**src/rtl/rr_pop_stage.sv**
```systemverilog
// rtl/rr_pop_stage.sv - round-robin pop strobe generator with 2-entry output skid buffer
// Converts the arbiter selection into a one-hot FIFO pop and buffers the popped word.
module rr_pop_stage #(
    parameter int QUEUE_QUANTITY = 4,
    parameter int DATA_BITS      = 8,
    parameter int CNT_BITS       = 16,
    localparam int SEL_BITS      = $clog2(QUEUE_QUANTITY)
) (
    input  logic                               clk,
    input  logic                               rst,
    input  logic                               enb,
    input  logic [SEL_BITS-1:0]                selector,
    input  logic                               selector_enb,
    input  logic [QUEUE_QUANTITY-1:0]          buf_empty,
    input  logic [QUEUE_QUANTITY*DATA_BITS-1:0] fifo_data_out,
    output logic [QUEUE_QUANTITY-1:0]          pop,
    output logic [DATA_BITS-1:0]               data_out,
    output logic [SEL_BITS-1:0]                queue_out,
    output logic                               data_valid,
    input  logic                               out_ready,
    output logic [QUEUE_QUANTITY*CNT_BITS-1:0] pop_count,
    output logic                               err_underflow
);

    typedef enum logic [1:0] {
        EMPTY = 2'd0,
        ONE   = 2'd1,
        FULL  = 2'd2
    } occ_t;

    occ_t                 occ;
    logic [DATA_BITS-1:0] data_mem [2];
    logic [SEL_BITS-1:0]  qid_mem  [2];
    logic                 rd_ptr;
    logic                 wr_ptr;
    logic [CNT_BITS-1:0]  cnt [QUEUE_QUANTITY];

    logic                 space;
    logic                 sel_empty;
    logic [DATA_BITS-1:0] sel_data;
    logic                 push;
    logic                 drain;

    always_comb begin
        sel_data = '0;
        for (int i = 0; i < QUEUE_QUANTITY; i++) begin
            if (SEL_BITS'(i) == selector) begin
                sel_data = fifo_data_out[i*DATA_BITS +: DATA_BITS];
            end
        end
    end

    // space comes from registered occupancy only, so out_ready never reaches pop
    assign space     = (occ != FULL);
    assign sel_empty = buf_empty[selector];
    assign push      = !rst && enb && selector_enb && !sel_empty && space;
    assign drain     = (occ != EMPTY) && out_ready;

    always_comb begin
        pop           = '0;
        pop[selector] = push;
    end

    assign data_out   = data_mem[rd_ptr];
    assign queue_out  = qid_mem[rd_ptr];
    assign data_valid = (occ != EMPTY);

    always_ff @(posedge clk or posedge rst) begin
        if (rst) begin
            occ           <= EMPTY;
            rd_ptr        <= 1'b0;
            wr_ptr        <= 1'b0;
            err_underflow <= 1'b0;
            for (int i = 0; i < 2; i++) begin
                data_mem[i] <= '0;
                qid_mem[i]  <= '0;
            end
            for (int i = 0; i < QUEUE_QUANTITY; i++) begin
                cnt[i] <= '0;
            end
        end else begin
            if (push) begin
                data_mem[wr_ptr] <= sel_data;
                qid_mem[wr_ptr]  <= selector;
                wr_ptr           <= ~wr_ptr;
            end
            if (drain) begin
                rd_ptr <= ~rd_ptr;
            end
            case (occ)
                EMPTY:   if (push) occ <= ONE;
                ONE: begin
                    if (push && !drain)      occ <= FULL;
                    else if (!push && drain) occ <= EMPTY;
                end
                FULL:    if (drain) occ <= ONE;
                default: occ <= EMPTY;
            endcase
            for (int i = 0; i < QUEUE_QUANTITY; i++) begin
                if (pop[i]) cnt[i] <= cnt[i] + CNT_BITS'(1);
            end
            if (enb && selector_enb && sel_empty) begin
                err_underflow <= 1'b1;
            end
        end
    end

    for (genvar g = 0; g < QUEUE_QUANTITY; g++) begin : g_cnt
        assign pop_count[g*CNT_BITS +: CNT_BITS] = cnt[g];
    end

endmodule

```
**config.mk**
```make
export PLATFORM = ihp-sg13g2
export DESIGN_NAME = rr_pop_stage
export DESIGN_NICKNAME = d
export VERILOG_FILES = /design/src/rtl/rr_pop_stage.sv
export SDC_FILE = /design/constraint.sdc
export NUM_CORES = 1
export LEC_CHECK = 0
export CAP_MARGIN = 20
export CORE_MARGIN = 22
export CORE_UTILIZATION = 60
export DETAILED_ROUTE_END_ITERATION = 10
export DONT_BUFFER_PORTS = 1
export PLACE_DENSITY = 0.8
export SYNTH_ARGS = -nofsm -noshare
export SYNTH_HDL_FRONTEND = slang
export SYNTH_SLANG_ARGS = --single-unit
export TNS_END_PERCENT = 5
```
**constraint.sdc**
```tcl
create_clock -name clk -period 1.95 [get_ports clk]
set_input_delay 0 -clock clk [delete_from_list [all_inputs] [get_ports clk]]
set_output_delay 0 -clock clk [all_outputs]
set_load 0.05 [all_outputs]
```
# Yosys cells after proc, flatten, opt, wreduce, memory -nomap -nowiden
# Cells that the tools add are included.
word_totals:
  regBits: 89
  in_bits: 43
  output_inout_bits: 80
  word_cells: 79
classes:
  addsub: 4
  n_lt_le_gt_ge: 5
  eq_ne: 9
  n_mux: 25
  bitwise_logic: 5
  n_reduce_logical: 19
op_table:
  columns: ["cell", "n"]
  rows:
  - ["adder 16 x 1 -> 16 bit, second input constant", 4]
  - ["two-way mux 8 bit", 8]
  - ["bitwise mux 16 bit", 1]
  - ["two-way mux 2 bit", 8]
  - ["logical AND 1 bit", 11]
  - ["demux 8 bit (select 1 bit)", 1]
  - ["inequality test 2 bit, second input constant", 3]
  - ["one-hot mux 2 bit (3 select lines)", 1]
  - ["AND 4 bit", 1]
  - ["bitwise mux 4 bit", 1]
  - ["== test 2 bit, first input constant", 2]
  - ["greater-or-equal comparator 2 bit, second input constant", 2]
  - ["logical NOT 1 bit", 4]
  - ["logical NOT 2 bit", 2]
  - ["NOT 1 -> 2 bit", 2]
  - ["< comparator 2 x 3 -> 1 bit, second input constant", 1]
  - ["inequality test 3 bit, second input constant", 1]
  - ["AND reduction 3 bit", 1]
  - ["binary-select mux 1 bit (select 2 bit)", 1]
  - ["demux 1 bit (select 2 bit)", 1]
  - ["demux 2 bit (select 1 bit)", 1]
  - ["== test 1 x 2 -> 1 bit, first input constant", 1]
  - ["== test 2 x 1 -> 1 bit, second input constant", 1]
  - ["== test 2 bit, second input constant", 1]
  - ["5 further kinds", 7]

# Depth between registers and ports, before layout
# Gate-level depths: netlist (run 1).
depth:
  ltp_word: 10
  mapped_depth: 8
  mapped_depth_nobuf: 5

# Worst setup path before layout (run 1)
# OpenSTA, ideal clock, no wires.
synth_path:
  path_type: "flip-flop to flip-flop"
  startpoint: "register occ[1]"
  endpoint: "register cnt (netlist bit pop_count[2])"
  setup_ns: 0.130
  t_arrival_ns: 1.458
  t_required_ns: 1.820
  slack_ns: 0.363
  stages_incl_launch_ff: 7
  n_path_buf: 1
  synth_period_minus_slack_ns: 1.587
  path_cell_list: "dfrbpq_1 -> nor2b_1 -> or4_1 -> buf_2 -> nor3_1 -> nand3_1 -> xnor2_1"
synth_via:
  elab_chain_len: 3
synth_rtl:
  columns: ["element", "line", "rtl"]
  rows:
  - ["start, declared", "31", "occ_t occ;"]
  - ["start signal, assigned", "70", "occ <= EMPTY;"]
  - ["start signal, assigned", "91", "EMPTY: if (push) occ <= ONE;"]
  - ["start signal, assigned", "93", "if (push && !drain) occ <= FULL;"]
  - ["inequality test 2 bit", "54", "assign space = (occ != FULL);"]
  - ["logical AND 1 bit", "56", "assign push = !rst && enb && selector_enb && !sel_empty && space;"]
  - ["AND 4 bit (no source line)", null, null]
  - ["net pop[0]", "16", "output logic [QUEUE_QUANTITY-1:0] pop,"]
  - ["end signal, assigned by index", "100", "if (pop[i]) cnt[i] <= cnt[i] + CNT_BITS'(1);"]
  - ["end, declared", "36", "logic [CNT_BITS-1:0] cnt [QUEUE_QUANTITY];"]
# The timed path passes the listed nets, and every way through them passes these cells.
# A chain may end at the register's enable or synchronous reset.

# Final worst setup path (run 1)
layout_path:
  startpoint: "input selector[0]"
  endpoint: "output pop[1]"
layout_via:
  elab_chain_len: 6
  elab_cells_between_ends: 11
  classes_between: "2 x order compare; 4 x mux; 1 x bitwise; 4 x reduce/logical"
layout_rtl:
  columns: ["element", "line", "rtl"]
  rows:
  - ["start, declared", "12", "input logic [SEL_BITS-1:0] selector,"]
  - ["branches (longest 5 deep; another with < comparator 2 x 3 -> 1 bit)", null, null]
  - ["AND 4 bit (no source line) *", null, null]
  - ["end, declared", "16", null]
# Every way passes the cells marked *. The select of a mux whose other input is x is not followed.

==> results of run 1 <==
final cells by class:
type / count / area (µm²)
clock buffers: 17 / 391.9
clock inverters: 7 / 38.10
inverters: 8 / 43.55
multi-input cells: 217 / 2988
fillers: 494 / 3752
flip-flops and latches: 89 / 4360
repair buffers: 57 / 685.8
sequential cells by signal, summed over array words and instances, names as in the netlist:
| register | count |
|---|---|
| pop_count | 64 |
| data_mem | 16 |
| qid_mem | 4 |
| occ | 2 |
| err_underflow | 1 |
| rd_ptr | 1 |
| wr_ptr | 1 |
logic make-up after synthesis:
group	synth area share
flops	0.5790
compound gates	0.007947
buf+inv	0.02410
xor+xnor	0.1272
mux	0.1178
simple gates	0.1439
worst paths after layout:
check | cells after the start | from | end | slack (ns)
setup / recovery | 6 | selector[0] | pop[1] | 0.18
hold / removal | 4 | selector[0] | pop_count[23]$_DFFE_PP0P_ | 0.02
setup reg to reg | 6 | occ[1]$_DFFE_PP0P_ | pop_count[5]$_DFFE_PP0P_ | 0.35
hold reg to reg | 2 | qid_mem[1]$_DFFE_PP0P_ | qid_mem[1]$_DFFE_PP0P_ | 0.31
max in group asynchronous | 4 | rst | pop_count[19]$_DFFE_PP0P_ | 0.97
min in group asynchronous | 2 | rst | occ[0]$_DFFE_PP0P_ | 0.42
worst register-to-register path, delay by kind of cell (launching register included):
family | cells | stage delay (ns)
xor+xnor | 1 | 0.12
simple gates | 4 | 0.69
flops | 1 | 0.21
buf+inv | 1 | 0.46
through the flow:
stage	setup WS [ns]	utilization	instances	hold slack, ns
2_1_floorplan	0.2040	-	324	0.05272
3_3_place_gp	0.5204	0.6165	337	0.06432
3_5_place_dp	0.4699	0.6165	337	0.06530
4_1_cts	0.08509	0.6916	391	0.003164
5_1_grt	0.04484	0.6939	395	0.003031
6_report	0.1757	0.6939	395	0.01666
layout by cell type (no fill, tap or decap), drive strengths merged, types with 9 or more instances in the layout:
cell and instances:
dfrbpq 89, inv 15, mux4 9, nand4 13, buf 44, nand3 19, xnor2 47, dlygate4sd3 30
mux2 30, nand2 24, xor2 19
routing by layer:
metal | wire length, µm | GRT usage
Metal5 | 0 | 0
Metal4 | 103 | 0
Metal3 | 6455 | 0.1322
Metal2 | 7438 | 0.1897
power groups by stage:
| stage | Clock, mW | Sequential (mW) | Combinational [mW] |
|---|---|---|---|
| after floorplan | 0 | 3.10 | 0.612 |
| after global placement | 0 | 3.10 | 0.709 |
| after detailed placement | 0 | 3.11 | 0.720 |
| after CTS | 1.10 | 3.08 | 0.779 |
| after global routing | 1.16 | 3.11 | 0.814 |
| final | 1.07 | 3.09 | 0.768 |
==> summary.md, run 1 <==
| Metric | Value |
|---|---|
| Via count | 2568 |
| Hold-fix buffers, CTS | 30 |
| Ys Warns | 1 |
| Rel. slew slack | 0.8495 |
| H-tree levels | 4 |
| Worst-path maximum fanout | 8 |
| Comb power frac | 0.156 |
| WL per Instance | 35.44 µm |
| Gr ovfl total | 0 |
| Detailed Place HPWL | 10.37 mm |
| Share of power burned in registers | 0.626 |
| Clock sink total | 89 |
| RSZ-0062 raised after global routing | no |
| CTS tree | done |
| Dominant cell by count in the synthesized netlist | dfrbpq_1 |
| Post-synthesis instance area | 0.007530 mm² |
| Core ar. | 0.01226 mm² |
| Fin crit share | 0.9099 |
| Post-synth top area share | 0.5790 |
| Gpl congestion | 0.5599 |
| Number of global-route vias before repair | 2741 |
| Top cells by area, synth | dfrbpq_1 (58%), xnor2_1 (9.1%), mux2_1 (7.2%) |
| CP Capture Type | primary output |
| Crit path launch type | input port |
| Sw power | 1.138 mW |
| CP most frequent cell | buf_1 |
| WP data arrival | 1.77 ns |
| Post-Place Cell Area | 0.007559 mm² |
| N_taps | 0 |
| Clock Latency Late Sink | 0.33 ns |
| Antenna diodes | 0 |
| Fin area | 0.008508 mm² |
| Worst-path cell chain | dlygate4sd3_1, buf_1, mux4_1, nor4_2, buf_1, and3_1 |
| #FFs+latches synth | 89 |
| Sw Share | 0.2308 |
| Pwr dens | 579.3 mW/mm² |
| Die outline height | 156.0 µm |
| Area growth, synth to finish | 12.99% |
| Synth cell types | 32 |
| Pleak | 300.4 nW |
| Share of cells above drive strength 1 | 0.06329 |
| Initial antenna violation count | 0 |
| Worst Tran Pin Value | 0.3772 ns |
| Synth Net Count | 367 |
| Via/cell ratio | 6.501 |
| Initial Utilization | 0.6142 |
| Pint | 3.790 mW |
| Die Span X | 156.0 µm |
| CTS clk-pin slew, worst paths | 0.03 ns |
| CP delay by family, top | buffers and inverters |
| Max rail drop VDD | 7.711 mV |
| Minimum clock period | 1.774 ns |
| Worst Path Required | 1.95 ns |
| Main synth FF type | dfrbpq_1 |
| Die area | 0.02434 mm² |
| Worst path max stage delay | 0.37 ns |
| Max-fanout violation count | 1 |
| Leading area contributor after synthesis | dfrbpq_1 |
| Initial DRC Count | 80 |
| Clk root buf | buf_4 |
| Slew Viols, Final | 0 |
| CTS max path bufs | 2 |
| Critical path class | in -> out |
| Register area share after synthesis | 0.5790 |
| Layout net count | 433 |
| # rows | 29 |
| Failing checks | fanout limit |
| PortBufs | 0 |
| PostCTS Resize Cnt | 0 |
| Commonest cells in the netlist | dfrbpq_1 (89), xnor2_1 (47), mux2_1 (30) |
| First-pass DRT Iterations | 4 |
| WP buf/inv | 3 |
| Largest net degree at the start of global routing | 17 |
| Mean Syn Cell Area | 23.24 µm² |
| Clock Skew | 0.003681 ns |
| Overall routing resource usage | 0.07881 |
| Post-CTS Setup Bufs | 0 |
| Max frequency | 0.5636 GHz |
| Critical Path Slowest Stage Cell | dlygate4sd3_1 |
| Total power | 4.928 mW |
| # setup viols final | 0 |
| I/O pins | 123 |
| Total wire length | 14.00 mm |
| Run status | finished with violations |
| Max-cap viol count | 0 |
| Mapped Cells | 324 |
| CTS Buf Count | 17 |
| Antenna viol nets, final | 0 |
| Hold Path Class | in -> reg |
| Final Hold Fails | 0 |
| Setup_tns | 0 ns |
| First-pass GRT wire length | 20.72 mm |
| Residual DRC | 0 |
| Clock power share | 0.218 |
Note: power is estimated with default switching activity, not from simulation.
==> inputs of run 2 (changes only) <==
Settings changed: SETUP_SLACK_MARGIN set to 0.3.
==> run 2 against run 1 <==
Effect of this change:
- the run still ends with fanout limit unresolved
- worst hold slack worse by 0.011 ns
- via count is 2.8% higher
- non-clock buffer count rose by 3
- global-route usage grew 0.24 points
- final cell count is 0.76% higher
- sequential cell count unchanged
- combinational power shrank 3.9%
- highest routed layer unchanged
==> summary.md, run 2 (same netlist as run 1, synthesis figures left out) <==
| Metric | Value |
|---|---|
| Run status | finished with violations |
| Failing checks | fanout limit |
| Max rail drop VDD | 6.145 mV |
| Worst-path maximum fanout | 6 |
| Setup WS post-layout | 0.3170 ns |
| Max-cap viol count | 0 |
| Via/cell ratio | 6.636 |
| Critical Path Source | occ[1]$_DFFE_PP0P_ |
| Antenna viol nets, final | 0 |
| Metal4 Routed Length | 84 µm |
| Pleak | 292.9 nW |
| Area growth, synth to finish | 14.02% |
| Clk root buf | buf_4 |
| Pint | 3.805 mW |
| Clock Latency Late Sink | 0.34 ns |
| Initial DRC Count | 114 |
| Largest register FFs | 64 |
| First-pass GRT wire length | 21.71 mm |
| Sw Share | 0.2312 |
| Rel. slew slack | 0.8387 |
| Crit path to | pop_count[5]$_DFFE_PP0P_ |
| CTS tree | done |
| Worst Tran Pin Value | 0.4045 ns |
| WL per Instance | 35.82 µm |
| CTS clk-pin slew, worst paths | 0.04 ns |
| Core ar. | 0.01226 mm² |
| Worst-path cell chain | nor2b_1, or4_1, nor4_1, dlygate4sd3_1, nand3_1, xnor2_1 |
| Metal3 routed WL | 6.177 mm |
| Worst Path Required | 2.15 ns |
| Slew Viols, Final | 0 |
| Critical path class | reg -> reg |
| Minimum clock period | 1.633 ns |
| PortBufs | 0 |
| RSZ-0062 raised after global routing | yes |
| # setup viols final | 0 |
| First-pass DRT Iterations | 4 |
| Gr ovfl total | 0 |
| Comb power frac | 0.149 |
| Max frequency | 0.6124 GHz |
| # rows | 29 |
| Initial Utilization | 0.6142 |
| Fin crit share | 0.8375 |
| Die Span X | 156.0 µm |
| Via count | 2641 |
| Share of power burned in registers | 0.632 |
| CTS max path bufs | 2 |
| Clock sink total | 89 |
| Detailed Place HPWL | 10.50 mm |
| Pwr dens | 576.4 mW/mm² |
| Die area | 0.02434 mm² |
| Commonest non-fill, non-tap cell in the layout | dfrbpq_1 |
| Layout net count | 436 |
| Largest net degree at the start of global routing | 17 |
| Post-CTS Setup Bufs | 0 |
| Die outline height | 156.0 µm |
| Residual DRC | 0 |
| Sw power | 1.144 mW |
| Crit path launch type | register |
| Setup_tns | 0 ns |
| Max-fanout violation count | 1 |
| R2r setup slk | 0.32 ns |
| Antenna diodes | 0 |
| Final Hold Fails | 0 |
| DP Worst Slack | 0.4224 ns |
| WP data arrival | 1.84 ns |
| Most frequent cells in the layout | dfrbpq_1 (89), xnor2_1 (47), dlygate4sd3_1 (35) |
| Number of global-route vias before repair | 2892 |
| Worst path max stage delay | 0.47 ns |
| Initial antenna violation count | 0 |
| Gpl congestion | 0.5603 |
| Cell count of the worst reg-to-reg path | 6 |
| Total wire length | 14.26 mm |
| H-tree levels | 4 |
| Reg2Reg Capture Point | pop_count[5]$_DFFE_PP0P_ |
| CTS Buf Count | 17 |
| I/O pins | 123 |
| Clock Skew | 0.004071 ns |
| Hold Path Class | in -> reg |
| Reg-to-reg critical path startpoint | occ[1]$_DFFE_PP0P_ |
| N_taps | 0 |
| CP Capture Type | register |
| Critical Path Slowest Stage Cell | dlygate4sd3_1 |
| Clock power share | 0.219 |
| Metal2 Wirelength | 7.994 mm |
| Overall routing resource usage | 0.08125 |
| Share of cells above drive strength 1 | 0.06784 |
==> run 2: cell count changes in the layout (fill, tap and decap cells not counted) <==
cell           change
buf_1              -4
buf_2              +1
dlygate4sd2_1      +1
dlygate4sd3_1      +5
inv_1              -1
inv_2              +1
==> run 2: worst max-delay path, delay by kind of cell (launching register included) <==
family                    cells  cell delay [ns]
and+or+nand+nor               4             0.69
buffers and inverters         1             0.47
DFF                           1             0.21
xor gates and xnor gates      1             0.13
==> run 2: layout make-up <==
| class | count | area [µm²] |
|---|---|---|
| clock inverters | 7 | 38.10 |
| flip-flops and latches | 89 | 4360 |
| repair buffers | 60 | 762.0 |
| clock buffers | 17 | 391.9 |
| multi-input cells | 217 | 2988 |
| fillers | 510 | 3674 |
| inverters | 8 | 45.36 |
==> run 2: layer usage <==
| layer | vias to the layer above | part of all wire | global-route usage |
|---|---|---|---|
| Metal3 | 25 | 0.43 | 0.1261 |
| Metal2 | 1255 | 0.56 | 0.2090 |
| Metal1 | 1361 | - | - |
| Metal5 | - | 0 | 0 |
| Metal4 | 0 | 0.0059 | 0 |
==> run 2: worst min-delay path by stage <==
stage | start | to | cells after the start
6_report | selector[0] | pop_count[16]$_DFFE_PP0P_ | 2
4_1_cts | selector[1] | pop_count[37]$_DFFE_PP0P_ | 3
2_1_floorplan | out_ready | occ[1]$_DFFE_PP0P_ | 1
5_1_grt | selector[0] | pop_count[16]$_DFFE_PP0P_ | 2
3_5_place_dp | out_ready | occ[1]$_DFFE_PP0P_ | 1
3_3_place_gp | out_ready | occ[1]$_DFFE_PP0P_ | 1
==> run 2: what timing repair did <==
| item | 4_1_cts | 5_1_grt |
|---|---|---|
| endpoints found under the hold margin | 57 | 0 |
| hold buffers | 36 | 0 |
| endpoints found under the setup margin | 0 | 2 |
| gates resized for setup | 0 | 1 |
==> run 2: per-stage QoR <==
stage / std cells / area (µm²) / total power, mW / utilization / hold WS (ns)
finish: 398 / 8586 / 4.949 / 0.7003 / 0.005532
global route: 398 / 8586 / 5.098 / 0.7003 / 0.006049
CTS: 397 / 8580 / 4.970 / 0.6999 / 0.003865
detailed placement: 337 / 7562 / 3.821 / 0.6168 / 0.05852
global placement: 337 / 7562 / 3.801 / 0.6168 / 0.05939
floorplan: 324 / 7532 / 3.703 / - / 0.05272
==> run 2: power groups by stage <==
stage	logic [mW]	registers, mW	clock network (mW)
6_report	0.738	3.13	1.08
3_5_place_dp	0.667	3.15	0
2_1_floorplan	0.612	3.09	0
5_1_grt	0.778	3.15	1.17
4_1_cts	0.743	3.13	1.10
3_3_place_gp	0.660	3.14	0
==> inputs of run 3 (changes only) <==
Settings changed: CORE_UTILIZATION 60 to 55, PLACE_DENSITY 0.8 to 0.77.
Clock period 1.95 ns to 1.3 ns, I/O delays scaled along.
==> run 3 against run 2 <==
Effect of this change:
- the flow still finishes with violations (fanout limit)
- worst hold slack improved by 0.0012 ns
- utilization grew 3.6 points
- combinational power rose by 100%
- critical path depth rose by 2
- register-to-register slack got worse by 0.26 ns
- clock skew decreased by 0.0015 ns
- wire length grew 11%
- power grew 53%
- highest routed layer unchanged
- final area rose by 13%
- sequential share of layout area shrank 6.0 points
- setup slack lost 0.26 ns
==> summary.md, run 3 (same netlist as run 1, synthesis figures left out) <==
| Metric | Value |
|---|---|
| Pwr dens | 776.7 mW/mm² |
| Final core utilization | 0.7362 |
| Clock Latency Late Sink | 0.33 ns |
| DP Worst Slack | 0.003846 ns |
| Failing checks | fanout limit |
| Max frequency | 0.8052 GHz |
| Largest net degree at the start of global routing | 17 |
| Via count | 3028 |
| CTS tree | done |
| Worst Tran Pin Value | 0.3278 ns |
| H-tree levels | 4 |
| Die Span X | 161.0 µm |
| # setup viols final | 0 |
| Area growth, synth to finish | 29.33% |
| Antenna diodes | 0 |
| Residual DRC | 0 |
| Max-fanout violation count | 1 |
| Final Hold Fails | 0 |
| CP delay by family, top | simple AND/OR/NAND/NOR gates |
| N_taps | 0 |
| I/O pins | 123 |
| Largest register FFs | 64 |
| Max-cap viol count | 0 |
| Run status | finished with violations |
| Hold Path Class | in -> reg |
| Max rail drop VDD | 10.01 mV |
| Initial Utilization | 0.5693 |
| Gpl congestion | 0.5773 |
| Die area | 0.02592 mm² |
| RSZ-0062 raised after global routing | yes |
| Layout net count | 529 |
| First-pass DRT Iterations | 4 |
| Worst-path maximum fanout | 7 |
| Worst-path cell chain | nor2b_2, or4_1, buf_8, nor4_2, buf_8, buf_1, and2_1, xor2_1 |
| Crit path launch type | register |
| Most frequent cells in the layout | dfrbpq_1 (86), buf_1 (86), xnor2_1 (47) |
| Setup WS post-layout | 0.05801 ns |
| # rows | 30 |
| Critical Path Slowest Stage Cell | or4_1 |
| Initial antenna violation count | 0 |
| Slew Viols, Final | 0 |
| PortBufs | 0 |
| CTS Buf Count | 17 |
| Gr ovfl total | 0 |
| Critical path class | reg -> reg |
| Post-Place Cell Area | 0.008072 mm² |
| CTS max path bufs | 2 |
| Core ar. | 0.01323 mm² |
| Worst Path Required | 1.50 ns |
| WP data arrival | 1.44 ns |
| CTS clk-pin slew, worst paths | 0.03 ns |
| Overall routing resource usage | 0.08252 |
| Initial DRC Count | 158 |
| Antenna viol nets, final | 0 |
| Fin area | 0.009738 mm² |
| Pleak | 303.6 nW |
| Rel. slew slack | 0.8693 |
| CP Capture Type | register |
| WL per Instance | 32.20 µm |
| Clock sink total | 89 |
| Total wire length | 15.81 mm |
| Die outline height | 161.0 µm |
| Number of global-route vias before repair | 3224 |
| Share of cells above drive strength 1 | 0.1792 |
| Fin crit share | 0.9554 |
| Minimum clock period | 1.242 ns |
| CP most frequent cell | buf_8 |
| Worst path max stage delay | 0.22 ns |
| Clk root buf | buf_4 |
| Detailed Place HPWL | 10.93 mm |
| Worst hold slack | 0.006765 ns |
| WP buf/inv | 3 |
| Clock Skew | 0.002593 ns |
| First-pass GRT wire length | 23.67 mm |
| Via/cell ratio | 6.167 |
[run 3: cell types whose count changed in the layout (fill, tap and decap cells not counted), moves of 5 or more]
cell,delta
buf_8,+12
nor3_2,+5
mux2_1,-8
mux2_2,+8
buf_1,+63
nand2_2,+12
nand2_1,-12
nor3_1,-5
buf_2,+5
dlygate4sd3_1,+10
[run 3: timing repair]
item | in CTS | in global routing
hold buffers | 44 | 1
pin swaps | 7 | 28
setup buffers | 14 | 3
hold endpoints to repair | 48 | 2
setup endpoints to repair | 95 | 101
gates resized for setup | 18 | 55
[run 3: worst register-to-register path, delay by kind of cell, from the launching register on]
family,cells,stage delay [ns]
flip-flops,1,0.19
AND/OR/NAND/NOR,4,0.52
XOR/XNOR,1,0.10
buffers and inverters,3,0.31
[run 3: cell type report]
class	count	area (µm²)
Multi-Input combinational cell	217	3137
Clock inverter	7	38.10
Sequential cell	89	4365
Timing Repair Buffer	153	1755
Fill cell	504	3489
Clock buffer	17	391.9
Inverter	8	50.80
[run 3: where the power goes]
group,switching (mW),internal [mW]
Combinational,0.913,0.573
Sequential,0.170,4.29
Clock,0.677,0.943
[run 3: path summary, 6_finish.rpt]
path / slack [ns] / from / depth (start not counted) / endpoint
max: 0.06 / occ[1]$_DFFE_PP0P_ / 8 / pop_count[15]$_DFFE_PP0P_
min: 0.007 / buf_empty[3] / 4 / pop_count[48]$_DFFE_PP0P_
max reg2reg: 0.06 / occ[1]$_DFFE_PP0P_ / 8 / pop_count[15]$_DFFE_PP0P_
min reg2reg: 0.28 / pop_count[25]$_DFFE_PP0P_ / 1 / pop_count[25]$_DFFE_PP0P_
max in group asynchronous: 0.46 / rst / 4 / data_mem[6]$_DFFE_PP0P_
min in group asynchronous: 0.32 / rst / 2 / pop_count[3]$_DFFE_PP0P_
[run 3: layer usage]
metal | GRT usage | vias up | routed length (µm)
Metal3 | 0.1271 | 59 | 6607
Metal1 | - | 1553 | -
Metal2 | 0.2132 | 1416 | 8820
Metal5 | 0 | - | 0
Metal4 | 0 | 0 | 384
[run 3: per-stage QoR]
step,TNS [ns],total power [mW],instances
detailed placement,0,5.785,401
floorplan,-0.7575,5.554,324
global route,-0.004194,7.803,491
CTS,0,7.510,483
global placement,0,5.748,401
finish,0,7.563,491
